## src/rtl/root5_rr_arbiter_if.sv

```systemverilog
// Bundle of request/grant signals between five requesters and the
// round-robin arbiter. The arbiter connects through the slave modport; the
// requester side (or a testbench) connects through the master modport.
interface root5_rr_arbiter_if;
  logic [4:0] req;
  logic [4:0] done;
  logic [4:0] gnt;
  logic [2:0] gnt_id;
  logic       busy;
  logic       timeout_pulse;

  modport master (
    output req,
    output done,
    input  gnt,
    input  gnt_id,
    input  busy,
    input  timeout_pulse
  );

  modport slave (
    input  req,
    input  done,
    output gnt,
    output gnt_id,
    output busy,
    output timeout_pulse
  );
endinterface

```

## src/rtl/root5_rr_arbiter.sv

```systemverilog
// Five-way round-robin arbiter with a registered one-hot grant.
// A grant is held until the owner pulses done or drops its request, and one
// idle cycle always separates consecutive grants. After reset requester 0 has
// first priority.
// Optional feature: define ROOT5_ARB_TIMEOUT_EN to force a release after
// MAX_HOLD grant cycles, flagged by a one-cycle timeout_pulse. Without the
// macro grants are held indefinitely and timeout_pulse stays low.
module root5_rr_arbiter #(
  parameter int MAX_HOLD = 16
) (
  input  logic                  clk,
  input  logic                  rst_n,
  root5_rr_arbiter_if.slave     bus
);

  localparam logic [0:0] ST_IDLE  = 1'b0;
  localparam logic [0:0] ST_GRANT = 1'b1;

  // MAX_HOLD has to fit the 8-bit hold counter and allow at least two cycles.
  if (MAX_HOLD < 2 || MAX_HOLD > 255) begin : g_badMaxHold
    $error("root5_rr_arbiter: MAX_HOLD must be in 2..255");
  end

  logic [0:0] r_state;
  logic [4:0] r_gnt;
  logic [2:0] r_gntId;
  logic [2:0] r_lastId;

  logic       w_found;
  logic [2:0] w_pickId;
  logic [2:0] w_cand;
  logic       w_normalRelease;
  logic       w_forceRelease;

  // Indices only ever take the values 0..4, so wrap 4 back to 0.
  function automatic logic [2:0] nextId(input logic [2:0] id);
    nextId = (id >= 3'd4) ? 3'd0 : id + 3'd1;
  endfunction

  // Scan requesters starting just after the last winner, wrapping modulo 5.
  always_comb begin
    w_found  = 1'b0;
    w_pickId = 3'd0;
    w_cand   = nextId(r_lastId);
    for (int k = 0; k < 5; k++) begin
      if (!w_found && bus.req[w_cand]) begin
        w_found  = 1'b1;
        w_pickId = w_cand;
      end
      w_cand = nextId(w_cand);
    end
  end

  // Only the current owner's done or request line can end its grant.
  always_comb begin
    w_normalRelease = 1'b0;
    if (r_state == ST_GRANT) begin
      w_normalRelease = bus.done[r_gntId] | ~bus.req[r_gntId];
    end
  end

`ifdef ROOT5_ARB_TIMEOUT_EN
  localparam logic [7:0] HOLD_LIMIT = 8'(MAX_HOLD);

  logic [7:0] r_holdCnt;
  logic       r_timeoutPulse;

  // A normal release in the limit cycle wins, so no pulse is raised then.
  assign w_forceRelease = (r_state == ST_GRANT) && (r_holdCnt == HOLD_LIMIT)
                          && !w_normalRelease;

  // Count grant cycles from 1 and flag the cycle right after a forced release.
  always_ff @(posedge clk) begin
    if (!rst_n) begin
      r_holdCnt      <= 8'd0;
      r_timeoutPulse <= 1'b0;
    end else begin
      r_timeoutPulse <= w_forceRelease;
      if (r_state == ST_IDLE) begin
        r_holdCnt <= w_found ? 8'd1 : 8'd0;
      end else if (w_normalRelease || w_forceRelease) begin
        r_holdCnt <= 8'd0;
      end else begin
        r_holdCnt <= r_holdCnt + 8'd1;
      end
    end
  end

  assign bus.timeout_pulse = r_timeoutPulse;
`else
  assign w_forceRelease    = 1'b0;
  assign bus.timeout_pulse = 1'b0;
`endif

  // Two-state grant FSM; leaving GRANT always passes through IDLE once.
  always_ff @(posedge clk) begin
    if (!rst_n) begin
      r_state  <= ST_IDLE;
      r_gnt    <= 5'd0;
      r_gntId  <= 3'd0;
      r_lastId <= 3'd4;
    end else if (r_state == ST_IDLE) begin
      if (w_found) begin
        r_state  <= ST_GRANT;
        r_gnt    <= 5'd1 << w_pickId;
        r_gntId  <= w_pickId;
        r_lastId <= w_pickId;
      end
    end else begin
      if (w_normalRelease || w_forceRelease) begin
        r_state <= ST_IDLE;
        r_gnt   <= 5'd0;
        r_gntId <= 3'd0;
      end
    end
  end

  assign bus.gnt    = r_gnt;
  assign bus.gnt_id = r_gntId;
  assign bus.busy   = |r_gnt;

endmodule

```

## src/flat_wrapper.sv

```systemverilog
// flat-port wrapper written by rule: the top's interface ports become plain ports
module root5_rr_arbiter_flat 
#(
  parameter int MAX_HOLD = 16
)
  (clk, rst_n, bus_req, bus_done, bus_gnt, bus_gnt_id, bus_busy, bus_timeout_pulse);
  root5_rr_arbiter_if bus_i ();
  input  logic clk;
  input  logic rst_n;
  input wire logic [$bits(bus_i.req)-1:0] bus_req;
  input wire logic [$bits(bus_i.done)-1:0] bus_done;
  output wire logic [$bits(bus_i.gnt)-1:0] bus_gnt;
  output wire logic [$bits(bus_i.gnt_id)-1:0] bus_gnt_id;
  output wire logic [$bits(bus_i.busy)-1:0] bus_busy;
  output wire logic [$bits(bus_i.timeout_pulse)-1:0] bus_timeout_pulse;
  assign bus_i.req = bus_req;
  assign bus_i.done = bus_done;
  assign bus_gnt = bus_i.gnt;
  assign bus_gnt_id = bus_i.gnt_id;
  assign bus_busy = bus_i.busy;
  assign bus_timeout_pulse = bus_i.timeout_pulse;
  root5_rr_arbiter #(.MAX_HOLD(MAX_HOLD)) u_core (.clk(clk), .rst_n(rst_n), .bus(bus_i));
endmodule
```

## config.mk

```make
export PLATFORM = asap7
export DESIGN_NAME = root5_rr_arbiter_flat
export DESIGN_NICKNAME = d
export VERILOG_FILES = /design/src/rtl/root5_rr_arbiter_if.sv /design/src/rtl/root5_rr_arbiter.sv /design/src/flat_wrapper.sv
export SDC_FILE = /design/constraint.sdc
export NUM_CORES = 1
export LEC_CHECK = 0
export BUFFER_PORTS_ARGS = -buffer_cell BUFx2_ASAP7_75t_R
export CAP_MARGIN = 20
export CORE_MARGIN = 0.75
export CORE_UTILIZATION = 30
export CORNER = TC
export CTS_CLUSTER_DIAMETER = 10
export DETAILED_ROUTE_END_ITERATION = 12
export MAX_ROUTING_LAYER = M5
export PLACE_DENSITY = 0.6
export SYNTH_ARGS = -nofsm -noshare
export SYNTH_HDL_FRONTEND = slang
export SYNTH_SLANG_ARGS = --single-unit
export TNS_END_PERCENT = 10
```

## constraint.sdc

```tcl
# times in ps, capacitances in fF
create_clock -name clk -period 400 [get_ports clk]
set_input_delay 20 -clock clk [delete_from_list [all_inputs] [get_ports clk]]
set_output_delay 20 -clock clk [all_outputs]
set_load 5 [all_outputs]
```

### After elaboration in Yosys (flattened, before gate mapping)

Cells that the tools add are included.

| storage, ports and cells | value |
|---|---|
| bits in registers | 12 |

| cells by class | value |
|---|---|
| shift-type cells | 1 |
| eq/ne operators | 1 |
| reductions and logical operators | 12 |
| add/subtract/negate cells | 5 |
| order comparisons | 11 |
| bitwise operators | 3 |
| multiplexer cells | 39 |

Operator list:

| kind | number |
|---|---|
| 3-bit 2-to-1 mux | 13 |
| 3-bit by 4-bit less-than comparator with 1-bit output (second input constant) | 6 |
| 1-bit binary-select mux with 3-bit select | 7 |
| 1-bit 2-to-1 mux | 16 |
| 3-bit by 1-bit adder with 3-bit output (second input constant) | 5 |
| 3-bit greater-or-equal comparator (second input constant) | 5 |
| 5-bit 2-to-1 mux | 3 |
| 5-bit OR reduction | 1 |
| 1-bit by 3-bit left shift with 5-bit output (first input constant) | 1 |
| 1-bit logical AND | 4 |
| 1-bit logical NOT | 4 |
| 2-bit AND reduction | 2 |
| 2-bit inequality test (second input constant) | 1 |
| 1-bit inverter | 2 |
| 2-bit nonzero test | 1 |
| 1-bit OR | 1 |

### Depth between registers and ports, before layout

| logic depth | value |
|---|---|
| word-level depth | 20 |
| mapped depth | 10 |
| gate-level depth less buffers | 8 |

### Worst setup path before layout

No wires, ideal clock.

| timing path | value |
|---|---|
| path kind | flip-flop to flip-flop |
| start | register u_core.r_lastId[2] |
| end | register u_core.r_gnt[0] (netlist: u_core.bus.gnt[0]) |
| required time | 379.6 ps |
| slack | 57.1 ps |
| arrival | 322.5 ps |
| stages on the path, launching flop included | 11 |
| buffers on the path | 2 |
| clock period less this slack | 342.9 ps |
| library setup time | 20.4 ps |
| cells stage by stage | DFFHQNx1 -> BUFx8 -> INVx1 -> AO21x1 -> AO32x1 -> NOR2x2 -> AND4x2 -> OR2x2 -> BUFx6f -> AND2x2 -> AO32x2 |

| on the way | value |
|---|---|
| longest elaborated chain between the ends | 20 |
| elaborated cells on any way between the ends | 48 |

RTL lines:

| element | line | RTL |
|---|---|---|
| from (decl) | root5_rr_arbiter.sv:27 | `logic [2:0] r_lastId;` |
| from (signal assigned) | root5_rr_arbiter.sv:107 | `r_lastId <= w_pickId;` |
| 3-bit by 1-bit adder with 3-bit output / 3-bit greater-or-equal comparator (equally long branches) | root5_rr_arbiter.sv:37 | `nextId = (id >= 3'd4) ? 3'd0 : id + 3'd1;` |
| 3-bit 2-to-1 mux * | root5_rr_arbiter.sv:37 |  |
| branches (longest 18 deep; another with 3-bit by 1-bit adder with 3-bit output) | n/a |  |
| to (signal assigned) | root5_rr_arbiter.sv:105 | `r_gnt <= 5'd1 << w_pickId;` |
| to (decl) | root5_rr_arbiter.sv:25 | `logic [4:0] r_gnt;` |

Mark *: on every way between the ends. The select of a mux whose other input is x is not followed.
A chain may end at the register's enable or synchronous reset.

### Final worst setup path

| timing path | value |
|---|---|
| start | register u_core.r_lastId[0] |
| end | register u_core.r_gnt[0] (netlist: u_core.bus.gnt[0]) |

Same word-level chain as after synthesis.

==> results.md <==
- The number of buffer cells added on primary ports is 20.
- The final estimated routing congestion in global placement is 0.678.
- The number of standard cells after synthesis is between 100 and 150.
- The combined flip-flop and latch cell area is 3.21 µm².
- The repair_antennas step left the layout with diodes totalling 0.
- The die covers 79.4 µm².
- The combined global-route utilization of all metal layers is between 7 and 8%.
- The element type at the critical path end is a register.
- The final-layout setup total negative slack is 0 ps.
- Dividing the detail-routed via count by the number of cells gives 6.34.
- The placed instance count is 218.
- In this run the critical register-to-register path is launched from u_core.r_lastId[0].
- Post-CTS timing repair inserted 0 buffers for setup.
- The number of violations reported at the end of detailed-routing iteration 0 is 12.
- The cell chosen for the clock root is BUFx2.
- The total length of routed wires is roughly 360 µm.
- The min-delay analysis places its worst path in the category input port to register.
- After the flow finishes, the layout carries non-filler instances totaling 222.
- For hold timing, the worst endpoint is u_core.bus.gnt_id[0].
- The fraction of layout instances using a drive strength above 1 is a little over two fifths.
- Entering global routing, the biggest net connects 15 pins.
- The first global-routing pass estimated 580 µm of wire.
- The arrival time of data at the critical path endpoint is 394 ps.
- The die width is 8.91 µm.
- The count of max-cap constraint violations is 0.
- For this configuration, the core starts out at a cell density of 30.5%.
- Across all register-to-register paths, the minimum setup slack is 34 ps.
- Sequential elements use 19.5% of the synthesized area.
- The maximum clock skew at final layout is 3.08 ps.
- For this design the total switching power over the nets is 0.000169 W.
- The die extent in y is roughly 9 µm.
- The number of cells traversed by the worst register-to-register path is 8.
- The first detailed-routing pass took 2 iterations.
- The count of vias placed by the detailed router is 1408.
- Once the clock tree was built, the resizer swapped 0 gates to a different size.
- By area the synthesized netlist is led by DFFHQNx1 (19%), OA21x2 (6.8%), AND2x2 (5.3%), AND3x1 (5.3%), INVx1 (5.0%).
- The flow ran to the end, and the final reports show no timing, DRC or antenna violations.
- The clock network latency to the later pin of the worst-skew pair is 40 ps.
- Sequential cells account for 19.7% of the total power.
- After floorplanning, the core was divided into 27 placement rows.
- Static timing analysis puts the maximum clock frequency at 2730 MHz.
- The cell area after synthesis is 16.5 µm².
- The total CTS buffers is 3.
- For the finished layout, the period the worst path requires is 366 ps.
- The HPWL reported at the end of detailed placement is 278 µm.
- The net count after synthesis is 159.
- Counting instances, the worst hold path has a depth of 2.
- Clock-pin slew was measured on the worst setup and hold paths at 22 ps.
- The area of the core region is 53.9 µm².
- For the pin with the worst max-slew slack, the measured transition is 82.5 ps.
- Each instance of the synthesized netlist takes up on average 0.112 µm².
- The flip-flop and latch count after synthesis is 11.
- Of the total power, the share spent switching nets is 47.1%.
- The most instantiated flip-flop cell in the synthesis netlist is DFFHQNx1.
- For this design the static power due to leakage is approximately 15 nW.
- The CTS tree is done.
- STA puts the critical path data required time at 428 ps.
- The period utilization is about nine tenths.
- Along the worst path, the maximum fanout reaches 10.
- Combinational logic burns 74.4% of the power.
- The clock network is responsible for 5.8% of the overall power.
- The worst setup path is launched from a register.
- The hold violation count in the final report is 0.
- In this run the most critical hold path is launched from rst_n.
- Compared with the post-synthesis result, the final layout area differs by 17.7%.
- The number of global-route vias before repair is 1277.
- The synthesized design devotes to its leading area cell type 19.5% of total area.
- The total setup violations reported at the end of the flow is 0.
- The terminus of the critical flop-to-flop path is u_core.bus.gnt[0].
- The clock passes through at most 2 buffers.
- The maximum ir drop on the vdd rail is between 2 and 2.5 mV.
- The total number of yosys warnings is 1.
- The largest total area in the synthesized netlist belongs to DFFHQNx1.
- Measured against its own limit, the worst slew margin works out to 74.2%.
- Hold repair after CTS inserted 0 buffers.
- Counting every sink on the clock net gives 11.
- The internal cell power is 0.000190 W.
- The count of nets left with antenna violations once routing finished came out at 0.
- The footprint of the multi-input gates is 11.4 µm².
- The critical path in this run is classified as register to register.
- The final global-route overflow total is 0.
- The fill cell instance count of the final layout is between 200 and 300.
- The routed wirelength normalized by instance count is 1.60 µm.
- For this design the top-level I/O count stands at 22.
- Of all flip-flops after synthesis, the portion carrying an async set or reset was 0%.
- The CTS H-tree depth is 1.
- In the routed design, unresolved DRC markers number 0.
- The number of different library cells used by synthesis comes to 38.
- Setup repair after global routing left no endpoint under its margin.
- At the end of the flow, the number of nets in the layout was 181.
- Power spread over the standard cell area amounts to around 19000 nW/µm².
- The number of pins with negative max-slew slack in the final report is 0.
## sequential cells by signal, summed over array words and instances (netlist names)
register,cells
u_core.r_lastId,3
u_core.bus.gnt_id,3
u_core.r_state,1
u_core.bus.gnt,4
## cell type report
| class | count | area share [%] |
|---|---|---|
| timing repair buffer | 26 | 10.2 |
| tap | 54 | 8.12 |
| tie | 1 | 0.226 |
| sequential | 11 | 16.5 |
| clock buffer | 4 | 1.50 |
| inverter | 20 | 4.59 |
| multi-input combinational | 106 | 58.8 |
## routing by layer
| layer | GRT usage, % | wire length, µm | vias up |
|---|---|---|---|
| M1 | - | - | 562 |
| M2 | 13.2 | 135 | 747 |
| M3 | 11.3 | 178 | 85 |
| M4 | 1.68 | 32 | 14 |
| M5 | 1.71 | 11 | 0 |
| M6 | - | 0 | 0 |
| M7 | - | 0 | - |
## placed cells by master (no fill, tap or decap), types with 2 or more instances in the layout
master,instances
BUFx2,24
INVx1,19
OA21x2,11
DFFHQNx1,11
AND2x2,10
AND3x1,10
AO21x1,9
NAND2x1,9
OR3x1,9
AO32x1,6
NOR2x1,6
BUFx3,6
OAI21x1,4
OR2x2,4
OA211x2,4
AND5x1,3
AO221x1,2
AND4x1,2
NOR3x1,2
## worst max-delay path by stage
stage | from | to | slack [ps] | cells after the start
after detailed placement | u_core.r_lastId[0] | u_core.bus.gnt[0] | 40 | 8
after CTS | u_core.r_lastId[0] | u_core.bus.gnt[0] | 40 | 8
final | u_core.r_lastId[0] | u_core.bus.gnt[0] | 34 | 8
after global routing | u_core.r_lastId[0] | u_core.bus.gnt[0] | 25 | 8
after global placement | u_core.r_lastId[1] | u_core.r_lastId[0] | 38 | 9
after floorplan | u_core.r_lastId[2] | u_core.bus.gnt[0] | 57 | 10
## power groups by stage
| stage | Combinational [W] | Sequential, W | Clock (W) |
|---|---|---|---|
| 2_1_floorplan | 0.000239 | 0.0000676 | 0 |
| 3_3_place_gp | 0.000267 | 0.0000727 | 0 |
| 3_5_place_dp | 0.000265 | 0.0000724 | 0 |
| 4_1_cts | 0.000266 | 0.0000708 | 0.0000216 |
| 5_1_grt | 0.000279 | 0.0000718 | 0.0000226 |
| 6_report | 0.000267 | 0.0000708 | 0.0000210 |
## through the flow
step | power, W | util [%] | setup WS (ps) | hold slack, ps | area, µm²
5_1_grt | 0.000373 | 36.0 | 24.9 | 9.91 | 19.4
6_report | 0.000359 | 36.0 | 34.2 | 11.4 | 19.4
2_1_floorplan | 0.000307 | - | 57.1 | 51.2 | 16.5
4_1_cts | 0.000359 | 36.0 | 40.4 | 9.17 | 19.4
3_3_place_gp | 0.000340 | 35.4 | 38.4 | 56.5 | 19.1
3_5_place_dp | 0.000337 | 35.4 | 39.7 | 56.6 | 19.1
## cells in the mapped netlist, types with 2 or more instances
master / instances
INVx1: 19
DFFHQNx1: 11
OA21x2: 11
AND2x2: 10
AND3x1: 10
AO21x1: 9
NAND2x1: 9
OR3x1: 9
AO32x1: 6
NOR2x1: 6
BUFx2: 4
OA211x2: 4
OAI21x1: 4
OR2x2: 4
AND5x1: 3
AND4x1: 2
AO221x1: 2
BUFx3: 2
BUFx6f: 2
NOR3x1: 2
## worst max-delay path, cell delays in order, from the launching register on
cell	delay (ps)
DFFHQNx1	87
INVx2	30
AO21x1	36
AO221x1	40
OAI21x1	24
AND4x2	44
OR2x2	35
AND2x2	26
AO32x2	28
## cell families after synthesis
kind of cell           after synthesis  share of synthesized area (%)
AND/OR/NAND/NOR                     61                           36.6
AO/OA/AOI/OAI                       43                           30.6
buffers and inverters               29                           11.1
flip-flops                          11                           19.5
XOR/XNOR                             2                           1.95
other                                1                          0.265
No activity file was read; power rests on OpenSTA's default activity.
